[src/rtl/alu_arbiter.sv]
// alu_arbiter: shares one external combinational ALU between two requesters.
// Requests are granted round-robin, executed one at a time, and returned
// tagged with the requester ID. A grant counter is kept per requester.
//
// Handshakes (all channels): a transfer happens on a rising edge where
// valid && ready are both high. The producer holds valid and payload stable
// until that edge. req*_ready is a pure function of the FSM state and the
// request valids; it never looks at rsp_ready. rsp_valid/rsp_* are held
// stable while rsp_valid && !rsp_ready.
module alu_arbiter #(
    parameter int WIDTH = 4,
    parameter int OPW   = 3,
    parameter int CNTW  = 8
) (
    input  logic             clk,
    input  logic             rst,
    // requester 0
    input  logic             req0_valid,
    output logic             req0_ready,
    input  logic [OPW-1:0]   req0_opcode,
    input  logic [WIDTH-1:0] req0_a,
    input  logic [WIDTH-1:0] req0_b,
    // requester 1
    input  logic             req1_valid,
    output logic             req1_ready,
    input  logic [OPW-1:0]   req1_opcode,
    input  logic [WIDTH-1:0] req1_a,
    input  logic [WIDTH-1:0] req1_b,
    // external ALU
    output logic [OPW-1:0]   alu_opcode,
    output logic [WIDTH-1:0] alu_a,
    output logic [WIDTH-1:0] alu_b,
    input  logic [WIDTH-1:0] alu_result,
    input  logic             alu_overflow,
    // response
    output logic             rsp_valid,
    input  logic             rsp_ready,
    output logic             rsp_id,
    output logic [WIDTH-1:0] rsp_result,
    output logic             rsp_overflow,
    // status
    output logic             busy,
    output logic [CNTW-1:0]  gnt_cnt0,
    output logic [CNTW-1:0]  gnt_cnt1,
    output logic [1:0]       dbg_state
);

    typedef enum logic [1:0] {
        S_IDLE = 2'd0,
        S_EXEC = 2'd1,
        S_RESP = 2'd2
    } state_t;

    localparam logic [CNTW-1:0] CNT_ONE = {{(CNTW-1){1'b0}}, 1'b1};

    state_t           r_state;
    logic             r_last_grant;
    logic [OPW-1:0]   r_alu_opcode;
    logic [WIDTH-1:0] r_alu_a;
    logic [WIDTH-1:0] r_alu_b;
    logic             r_rsp_valid;
    logic             r_rsp_id;
    logic [WIDTH-1:0] r_rsp_result;
    logic             r_rsp_overflow;
    logic [CNTW-1:0]  r_gnt_cnt0;
    logic [CNTW-1:0]  r_gnt_cnt1;

    logic             w_idle;
    logic             w_grant;
    logic             w_ready0;
    logic             w_ready1;
    logic             w_accept;
    logic [OPW-1:0]   w_sel_opcode;
    logic [WIDTH-1:0] w_sel_a;
    logic [WIDTH-1:0] w_sel_b;

    // Round-robin pick: a lone requester wins; on a tie the one that did not
    // win last time wins. Ready is only offered in IDLE to the winner.
    always_comb begin
        w_idle  = (r_state == S_IDLE);
        w_grant = 1'b0;
        if (req0_valid && req1_valid) begin
            w_grant = ~r_last_grant;
        end else if (req1_valid) begin
            w_grant = 1'b1;
        end
        w_ready0     = w_idle && req0_valid && !w_grant;
        w_ready1     = w_idle && req1_valid && w_grant;
        w_accept     = w_ready0 || w_ready1;
        w_sel_opcode = w_grant ? req1_opcode : req0_opcode;
        w_sel_a      = w_grant ? req1_a      : req0_a;
        w_sel_b      = w_grant ? req1_b      : req0_b;
    end

    // Sequencer: accept -> one EXEC cycle for the ALU to settle -> hold the
    // response until consumed. alu_* and rsp_* keep their last values.
    always_ff @(posedge clk) begin
        if (rst) begin
            r_state        <= S_IDLE;
            r_last_grant   <= 1'b1;
            r_alu_opcode   <= '0;
            r_alu_a        <= '0;
            r_alu_b        <= '0;
            r_rsp_valid    <= 1'b0;
            r_rsp_id       <= 1'b0;
            r_rsp_result   <= '0;
            r_rsp_overflow <= 1'b0;
            r_gnt_cnt0     <= '0;
            r_gnt_cnt1     <= '0;
        end else begin
            case (r_state)
                S_IDLE: begin
                    if (w_accept) begin
                        r_alu_opcode <= w_sel_opcode;
                        r_alu_a      <= w_sel_a;
                        r_alu_b      <= w_sel_b;
                        r_rsp_id     <= w_grant;
                        r_last_grant <= w_grant;
                        if (w_grant) begin
                            r_gnt_cnt1 <= r_gnt_cnt1 + CNT_ONE;
                        end else begin
                            r_gnt_cnt0 <= r_gnt_cnt0 + CNT_ONE;
                        end
                        r_state <= S_EXEC;
                    end
                end
                S_EXEC: begin
                    r_rsp_result   <= alu_result;
                    r_rsp_overflow <= alu_overflow;
                    r_rsp_valid    <= 1'b1;
                    r_state        <= S_RESP;
                end
                S_RESP: begin
                    if (rsp_ready) begin
                        r_rsp_valid <= 1'b0;
                        r_state     <= S_IDLE;
                    end
                end
                default: begin
                    r_rsp_valid <= 1'b0;
                    r_state     <= S_IDLE;
                end
            endcase
        end
    end

    assign req0_ready   = w_ready0;
    assign req1_ready   = w_ready1;
    assign alu_opcode   = r_alu_opcode;
    assign alu_a        = r_alu_a;
    assign alu_b        = r_alu_b;
    assign rsp_valid    = r_rsp_valid;
    assign rsp_id       = r_rsp_id;
    assign rsp_result   = r_rsp_result;
    assign rsp_overflow = r_rsp_overflow;
    assign busy         = (r_state != S_IDLE);
    assign gnt_cnt0     = r_gnt_cnt0;
    assign gnt_cnt1     = r_gnt_cnt1;
    assign dbg_state    = r_state;

endmodule
[config.mk]
export PLATFORM = asap7
export DESIGN_NAME = alu_arbiter
export DESIGN_NICKNAME = d
export VERILOG_FILES = /design/src/rtl/alu_arbiter.sv
export SDC_FILE = /design/constraint.sdc
export NUM_CORES = 1
export LEC_CHECK = 0
export BUFFER_PORTS_ARGS = -buffer_cell BUFx2_ASAP7_75t_R
export CORE_ASPECT_RATIO = 1.2
export CORE_MARGIN = 1
export CORE_UTILIZATION = 48
export CORNER = TC
export CTS_CLUSTER_DIAMETER = 8
export CTS_CLUSTER_SIZE = 40
export DETAILED_ROUTE_END_ITERATION = 10
export GPL_ROUTABILITY_DRIVEN = 1
export PLACE_DENSITY = 0.77
export SYNTH_ARGS = -nofsm -noshare
export SYNTH_HDL_FRONTEND = slang
export SYNTH_SLANG_ARGS = --single-unit
[constraint.sdc]
# times in ps, capacitances in fF
create_clock -name clk -period 280 [get_ports clk]
set_input_delay 56 -clock clk [delete_from_list [all_inputs] [get_ports clk]]
set_output_delay 56 -clock clk [all_outputs]
set_load 3 [all_outputs]
==> results by group, run 1 <==
Finish
  – Most frequent cells in the layout: BUFx2, INVx1, DFFHQNx1, OA211x2, AO21x1
  – Share of cells above drive strength 1: 0.486
  – Reg area: 10.8 um^2
  – Fin area: 34.1 um^2
  – Multi-input gate area: between 10 and 15 um^2
  – Leading cell type in the layout, fill and taps excluded: BUFx2
  – P&R area growth vs syn: 27.6%
  – Total inserted antenna cells: 0
  – Nets: 322
  – Fillers: about 300

Critical path
  – CP Launch Type: register
  – R2r endpoint: gnt_cnt1[7]
  – Critical path startpoint: dbg_state[0]
  – Required @ worst endpoint: around 220 ps
  – Worst setup path endpoint: req0_ready
  – Crit end category: output pin
  – R2R setup slack: about 32 ps
  – Worst endpoint data arrival time: 216 ps
  – Worst-path fanout max: 9
  – Crit-path slowest cell: DFFHQNx1
  – Critical-path cell list: NAND3x1 -> NOR2x1 -> BUFx2
  – FF-to-FF Start: dbg_state[0]
  – Critical path type: register to output pin
  – Register-to-Register Path Depth: 6
  – Slowest stage delay, CP: roughly 70 ps

Floorplanning
  – Initial Util: 0.505
  – I/O Pins: a little over 70
  – Horiz. Die Dim: 8.81 um
  – Core ar.: 52.9 um^2
  – Cell row count: 29
  – Die area: 89.6 um^2
  – Die H: just over 10 um

Timing
  – Setup ws final: roughly 7.8 ps
  – Setup TNS: 0 ps
  – RSZ-0062 raised after global routing: yes
  – Final hold vios: 0
  – Worst Skew: 4.37 ps
  – Fin Hold WS: around 29 ps
  – Worst Tran Pin Value: approximately 76 ps
  – FMAX: approximately 3700 MHz
  – Max Slew Vio Count: 0
  – Slew HR: 0.762
  – Setup violations, final: 0
  – Tcrit/Tclk final: 0.972
  – Minimum clock period: between 200 and 300 ps

Clocking
  – CTS tree: done
  – # hold bufs at CTS: 0
  – CTS Sinks: 37
  – CTS Buffer Depth: 2
  – H-tree levels: 2
  – Register clock-pin slew on the reported worst setup and hold paths: about 33 ps
  – Root buffer cell: BUFx2
  – Skew-Pair Late Insertion Delay: 52 ps
  – CTS buffer count: 5

Drt
  – WL final: about 540 um
  – DR WL/cell: around 1.5 um
  – DRT Pass-1 Iters: 4
  – Vias: between 2000 and 2500
  – Initial DRC count: 17
  – M4 wire length: ~48 um
  – Routed wl M3: roughly 250 um
  – Final ANT Viol Nets: 0
  – Vias per cell: around 6.1
  – Residual DRC: 0
  – M2 WL: 187 um

Global routing
  – First-pass GRT wire length: between 800 and 900 um
  – Largest net degree at the start of global routing: 25
  – Total GRT Usage: 0.0746
  – Remaining Overflow, GRT: 0
  – Number of global-route vias before repair: roughly 2100

Synth
  – Synthesized flop and latch total: 37
  – Sequential-to-total area share from yosys stat: 0.404
  – Synthesized Nets: about 250
  – Syn_area_per_cell: between 0.1 and 0.15 um^2
  – Mapped Area: about 27 um^2
  – Netlist cell types: 30
  – Syn Inst Count: 214
  – Yosys warns: 1

Power
  – Leakage: between 0.03 and 0.04 uW
  – IR drop worst, VDD: ~0.0021 V
  – Cell Pwr Density: 10400 nW/um^2

Placement
  – Pre-CTS setup slack: between 40 and 50 ps
  – Port Buffers: 70
  – Placer Congestion: 0.499
  – Post-DP HPWL: around 420 um
  – Placed cell area: ~33 um^2

Job
  – Max-Cap Viols: 0

Status
  – Status: finished, final reports clean

Hold path
  – Hold crit path type: primary input to register
## critical path: cells and delay by family, from the launching register on
kind / cells / cell delay [ps]
simple gates: 2 / 66
flops: 1 / 68
buf+inv: 1 / 27
## how the worst min path moves through the flow
stage                 from           end  slack, ps  cells past startpoint
2_1_floorplan  gnt_cnt1[6]   gnt_cnt1[6]         60                      1
3_3_place_gp   gnt_cnt1[6]   gnt_cnt1[6]         63                      1
3_5_place_dp   gnt_cnt1[6]   gnt_cnt1[6]         62                      1
4_1_cts          rsp_ready  dbg_state[1]         28                      3
5_1_grt          rsp_ready  dbg_state[1]         27                      3
6_report         rsp_ready  dbg_state[1]         29                      3
## layout make-up
type | count | area share
Sequential cell | 37 | 0.317
Timing Repair Buffer | 82 | 0.183
Tap cell | 58 | 0.0496
Clock buffer | 7 | 0.0163
Inverter | 41 | 0.0543
Multi-Input combinational cell | 123 | 0.381
## cell families (layout without fill, tap and decap cells)
group | count (synthesis) | after routing | share of synthesized area
compound gates | 66 | 66 | 0.276
simple gates | 54 | 54 | 0.192
xor+xnor | 3 | 3 | 0.0180
buf+inv | 54 | 130 | 0.110
flops | 37 | 37 | 0.404
## routing by layer
layer,track usage,part of all wire
M3,0.151,0.47
M5,0.0415,0.086
M7,0,0
M6,0,0
M4,0.0300,0.089
M2,0.143,0.35
## power by group
part	total, uW	leakage (uW)	switching, uW	internal (uW)
logic	97.1	0.0216	49.8	47.3
clock network	77.2	0.000546	49.0	28.2
registers	179	0.00826	7.74	172
## sequential cells by signal (all words and copies together) (netlist names)
| signal | flops |
|---|---|
| r_last_grant | 1 |
| gnt_cnt0 | 8 |
| rsp_overflow | 1 |
| alu_b | 4 |
| dbg_state | 2 |
| rsp_result | 4 |
| rsp_id | 1 |
| alu_opcode | 3 |
| rsp_valid | 1 |
| alu_a | 4 |
| gnt_cnt1 | 8 |
## Yosys cell counts (all sizes together)
cell	count	area [um^2]
NAND2	15	1.31
OR2	5	0.437
AOI211	1	0.175
XNOR2	3	0.481
OAI21	7	0.816
AO21	21	1.84
AOI21	1	0.117
OR3	5	0.452
AND3	8	0.714
NAND3	1	0.160
AND5	1	0.117
OA21	2	0.204
INV	41	1.85
AND2	5	0.496
OA31	1	0.219
DFFHQN	37	10.8
AND4	2	0.204
OR5	5	0.583
OA211	31	3.62
OR4	3	0.306
BUF	13	1.09
AO221	1	0.146
AO31	1	0.233
NOR2	4	0.350
## per-stage QoR
| stage | util | cells | total power, uW |
|---|---|---|---|
| floorplan | - | 214 | 255 |
| global placement | 0.630 | 339 | 281 |
| detailed placement | 0.630 | 339 | 282 |
| CTS | 0.642 | 347 | 354 |
| global route | 0.645 | 348 | 364 |
| finish | 0.645 | 348 | 354 |
## what timing repair did
item | CTS | global route
setup buffers | 1 | 1
pin swaps | 1 | 2
endpoints found under the setup margin | 1 | 2
resized for setup | 0 | 2
(Power assumes the default switching activity.)
==> run 2: changes to the inputs <==
- ABC_AREA: unset -> 1
- PLACE_DENSITY: 0.77 -> 0.76
==> results by group, run 2 <==
Timing
  – Final hold vios: 0
  – Setup TNS: 0 ps
  – FMAX: between 3000 and 4000 MHz
  – Slew HR: 0.809
  – Worst Skew: slightly above 5 ps
  – Worst Tran Pin Value: 61.3 ps
  – Minimum clock period: approximately 270 ps
  – Max Slew Vio Count: 0
  – RSZ-0062 raised after global routing: no
  – Tcrit/Tclk final: 0.954
  – Setup violations, final: 0

Drt
  – WL final: 513 um
  – Vias: about 2100
  – DRT Pass-1 Iters: 2
  – DR WL/cell: roughly 1.3 um
  – Residual DRC: 0
  – Vias per cell: 5.48
  – Initial DRC count: 14
  – Final ANT Viol Nets: 0

Power
  – Net switching power figure: roughly 120 uW
  – Clock power frac: 0.206
  – Reg power frac: 0.484
  – IR drop worst, VDD: 0.00222 V
  – Cell Pwr Density: ~10000 nW/um^2
  – Power Internal: roughly 250 uW
  – Comb power frac: 0.309
  – Switching part of the total power: 0.326
  – Leakage: a little over 0.03 uW

Global routing
  – Remaining Overflow, GRT: 0
  – Number of global-route vias before repair: 2102
  – Largest net degree at the start of global routing: 24
  – Total GRT Usage: 0.0713
  – First-pass GRT wire length: between 800 and 900 um

Floorplanning
  – Initial Util: 0.491
  – Horiz. Die Dim: slightly above 9 um
  – Core ar.: 58.8 um^2
  – Cell row count: 31
  – I/O Pins: 71
  – Die H: roughly 10 um
  – Die area: 95.3 um^2

Clocking
  – CTS Sinks: 37
  – CTS tree: done
  – CTS buffer count: 5
  – CTS Buffer Depth: 2
  – H-tree levels: 2
  – Root buffer cell: BUFx2
  – Skew-Pair Late Insertion Delay: approximately 52 ps
  – Register clock-pin slew on the reported worst setup and hold paths: ~34 ps

Finish
  – Share of cells above drive strength 1: 0.402
  – P&R area growth vs syn: 28.3%
  – Multi-input gate area: between 15 and 20 um^2
  – Reg area: ~11 um^2
  – Final Util: 0.630
  – Leading cell type in the layout, fill and taps excluded: BUFx2
  – Most frequent cells in the layout: BUFx2, INVx1, DFFHQNx1, AOI21x1, NOR2x1
  – Fillers: ~350
  – Total inserted antenna cells: 0
  – Nets: between 300 and 400

Critical path
  – Required @ worst endpoint: 224 ps
  – Register-to-Register Path Depth: 7
  – CP Launch Type: register
  – Worst-path fanout max: 5
  – Worst endpoint data arrival time: approximately 210 ps
  – Critical path type: register to output pin
  – R2R setup slack: between 40 and 50 ps
  – R2r endpoint: alu_a[1]
  – FF-to-FF Start: r_last_grant
  – Crit end category: output pin

Placement
  – Placer Congestion: 0.528
  – Port Buffers: 70
  – Post-DP HPWL: between 400 and 500 um

Status
  – Status: finished, final reports clean

Job
  – Max-Cap Viols: 0

Synth
  – Post-synth top cells: INVx1, DFFHQNx1, AOI21x1
  – Largest area contributor in the netlist: DFFHQNx1
  – Synthesized Nets: 269
  – Syn_area_per_cell: 0.122 um^2
  – Synthesized flop and latch total: 37
  – Yosys warns: 1
  – Post-synth top area share: 0.374
  – Netlist cell types: 21
  – Sequential-to-total area share from yosys stat: 0.374
  – Top-count cell post-synth: INVx1
  – Mapped Area: 28.9 um^2
  – Syn Inst Count: ~240
  – Synth area leaders: DFFHQNx1, AOI21x1, OAI21x1
  – Top FF cell, synth: DFFHQNx1
  – Asr flop ratio synth: 0

Hold path
  – Worst Hold Path EP: rsp_result[2]
  – Hold crit path type: primary input to register
  – Hold path cells: 2
  – Hold path start: alu_result[2]
run 2: power by group through the flow:
| stage | registers (uW) | logic (uW) | clock network (uW) |
|---|---|---|---|
| after floorplan | 187 | 81.5 | 0 |
| after global placement | 187 | 110 | 0 |
| after detailed placement | 187 | 110 | 0 |
| after CTS | 180 | 111 | 78.1 |
| after global routing | 181 | 121 | 82.3 |
| final | 180 | 115 | 76.9 |
run 2: cell families (layout without fill, tap and decap cells):
| logic type | Yosys count | count (layout) | synth area share |
|---|---|---|---|
| simple gates | 73 | 73 | 0.246 |
| compound gates | 73 | 73 | 0.287 |
| buf+inv | 54 | 138 | 0.0929 |
| flops | 37 | 37 | 0.374 |
run 2: worst max path at each step:
stage / endpoint / from / slack [ps]
2_1_floorplan: alu_a[0] / r_last_grant / 46
3_3_place_gp: req0_ready / req1_valid / 38
3_5_place_dp: alu_a[1] / req1_valid / 35
4_1_cts: req1_ready / dbg_state[0] / 3
5_1_grt: req0_ready / r_last_grant / 0.7
6_report: req0_ready / dbg_state[0] / 13
run 2: layer usage:
| metal | wire length [um] | GRT usage | vias to the layer above |
|---|---|---|---|
| M7 | 0 | 0 | - |
| M6 | 0 | 0 | 0 |
| M5 | 33 | 0.0321 | 0 |
| M4 | 54 | 0.0452 | 42 |
| M3 | 246 | 0.138 | 90 |
| M2 | 179 | 0.137 | 1058 |
| M1 | - | - | 908 |
run 2: timing repair:
action	in CTS	in global routing
setup buffers	1	7
resized for setup	0	1
hold buffers	0	0
pin swaps	0	1
setup endpoints to repair	1	2
run 2: critical path, stage by stage (launching register included):
cell and delay (ps):
DFFHQNx1 65, AND2x4 31, NAND2x2 21, NOR2x2 14
BUFx2 27
run 2: area by class of cell:
cell class / instances / share of cell area
Sequential cell: 37 / 0.291
Multi-Input combinational cell: 146 / 0.416
Tap cell: 62 / 0.0488
Timing Repair Buffer: 84 / 0.173
Inverter: 47 / 0.0563
Clock buffer: 7 / 0.0150
run 2: stage by stage:
| stage | total power (uW) | worst slack [ps] | std cells | hold slack (ps) | instance area, um^2 |
|---|---|---|---|---|---|
| after global placement | 297 | 37.6 | 368 | 64.6 | 35.8 |
| final | 372 | 13.0 | 383 | 21.5 | 37.0 |
| after CTS | 370 | 2.93 | 376 | 20.0 | 36.4 |
| after global routing | 384 | 0.720 | 383 | 17.4 | 37.0 |
| after floorplan | 268 | 46.2 | 237 | 62.0 | 28.9 |
| after detailed placement | 298 | 35.5 | 368 | 64.5 | 35.8 |
==> run 3: changes to the inputs <==
- GPL_TIMING_DRIVEN: unset -> 0
==> results by group, run 3 (synthesis gave the netlist of run 2 again) <==
Drt
  – DRT Pass-1 Iters: 4
  – Final ANT Viol Nets: 0
  – Vias per cell: around 5.4
  – Initial DRC count: 20
  – M2 WL: 177 um
  – Vias: roughly 2100
  – Residual DRC: 0
  – DR WL/cell: about 1.4 um
  – WL final: roughly 530 um
  – M4 wire length: between 60 and 70 um
  – Routed wl M3: between 200 and 300 um

Power
  – Reg power frac: 0.459
  – Switching part of the total power: 0.318
  – Comb power frac: 0.292
  – Leakage: slightly above 0.03 uW
  – Cell Pwr Density: 10600 nW/um^2
  – Power Internal: ~270 uW
  – IR drop worst, VDD: ~0.0027 V
  – Net switching power figure: 125 uW
  – Clock power frac: 0.249

Critical path
  – Register-to-Register Path Depth: 8
  – Critical path startpoint: dbg_state[0]
  – Critical path type: register to output pin
  – R2r endpoint: alu_b[3]
  – CP Launch Type: register
  – Required @ worst endpoint: 224 ps
  – Worst endpoint data arrival time: 214 ps
  – Worst-path fanout max: 6
  – Worst setup path endpoint: req1_ready
  – Crit end category: output pin
  – R2R setup slack: between 30 and 40 ps
  – FF-to-FF Start: r_last_grant

Clocking
  – CTS Sinks: 37
  – Skew-Pair Late Insertion Delay: 52 ps
  – Root buffer cell: BUFx2
  – Register clock-pin slew on the reported worst setup and hold paths: 35 ps
  – H-tree levels: 2
  – CTS tree: done
  – CTS Buffer Depth: 2
  – CTS buffer count: 5

Timing
  – Tcrit/Tclk final: 0.965
  – Setup violations, final: 0
  – RSZ-0062 raised after global routing: no
  – Setup TNS: 0 ps
  – Slew HR: 0.774
  – Worst Skew: approximately 4.5 ps
  – Max Slew Vio Count: 0
  – FMAX: roughly 3700 MHz
  – Final hold vios: 0
  – Minimum clock period: about 270 ps
  – Worst Tran Pin Value: 72.2 ps

Finish
  – P&R area growth vs syn: 28.6%
  – Fin area: roughly 37 um^2
  – Finished Layout Cells: between 300 and 400
  – Reg area: ~11 um^2
  – Fillers: between 300 and 400
  – Share of cells above drive strength 1: 0.402
  – Nets: ~350
  – Total inserted antenna cells: 0
  – Multi-input gate area: about 15 um^2
  – Leading cell type in the layout, fill and taps excluded: BUFx2
  – Most frequent cells in the layout: BUFx2, INVx1, DFFHQNx1, AOI21x1, NOR2x1

Floorplanning
  – Initial Util: 0.491
  – Die H: around 10 um
  – Cell row count: 31
  – Die area: between 90 and 100 um^2
  – Horiz. Die Dim: 9.08 um
  – Core ar.: a little under 60 um^2
  – I/O Pins: 71

Hold path
  – Hold crit path type: primary input to register

Placement
  – Placed cell area: 35.8 um^2
  – Post-DP HPWL: 431 um
  – Placer Congestion: around 0.53
  – Port Buffers: 70
  – Placed insts: 369

Global routing
  – Largest net degree at the start of global routing: 12
  – Number of global-route vias before repair: 2195
  – Total GRT Usage: 0.0750
  – First-pass GRT wire length: slightly above 900 um
  – Remaining Overflow, GRT: 0

Job
  – Max-Cap Viols: 0

Status
  – Status: finished, final reports clean
run 3: changes by cell type in the layout (fill, tap and decap cells not counted):
| cell | before | now |
|---|---|---|
| BUFx3 | 14 | 8 |
| BUFx2 | 75 | 79 |
| BUFx10 | 0 | 1 |
| BUFx4f | 1 | 2 |
run 3: how the worst min path moves through the flow:
stage                         startpoint       endpoint  slack (ps)  depth (start not counted)
after CTS                      req1_a[2]       alu_a[2]          18                          3
after global routing           req1_a[2]       alu_a[2]          17                          3
after floorplan              gnt_cnt0[1]    gnt_cnt0[1]          62                          1
final                     req1_opcode[1]  alu_opcode[1]          19                          3
after global placement       gnt_cnt0[1]    gnt_cnt0[1]          65                          1
after detailed placement     gnt_cnt0[1]    gnt_cnt0[1]          66                          1
run 3: timing repair:
action | CTS | global route
setup buffers | 3 | 3
hold buffers | 0 | 0
gates resized for setup | 0 | 1
pin swaps | 2 | 1
endpoints found under the setup margin | 1 | 2
run 3: final cells by class:
type                       count  area share
clock buffer                   8      0.0216
sequential                    37       0.291
tap                           62      0.0487
multi-input combinational    146       0.415
buffer                         7      0.0161
timing repair buffer          76       0.152
inverter                      47      0.0562
run 3: routing by layer:
metal,vias up,part of all wire,GRT usage
M1,907,-,-
M2,1021,0.34,0.137
M3,106,0.48,0.150
M4,41,0.12,0.0466
M5,0,0.065,0.0348
M6,0,0,0
M7,-,0,0
run 3: power by group through the flow:
stage	clock network (uW)	logic, uW	registers (uW)
global route	103	121	181
finish	97.7	114	180
detailed placement	0	111	187
global placement	0	111	187
CTS	99.0	113	180
floorplan	0	81.5	187
run 3: per-stage QoR:
stage | hold WS [ps] | total power, uW | utilization | setup WS [ps]
floorplan | 62.0 | 268 | - | 46.2
global placement | 65.4 | 298 | 0.609 | 18.1
CTS | 18.3 | 393 | 0.627 | 2.57
finish | 19.4 | 392 | 0.632 | 9.71
detailed placement | 66.1 | 299 | 0.609 | 16.1
global route | 16.5 | 404 | 0.632 | 0.282
run 3: critical path, cell delays in order (launching register included):
cell and delay, ps:
DFFHQNx1 67, AND2x4 31, INVx2 14, NOR2x2 21, BUFx3 29
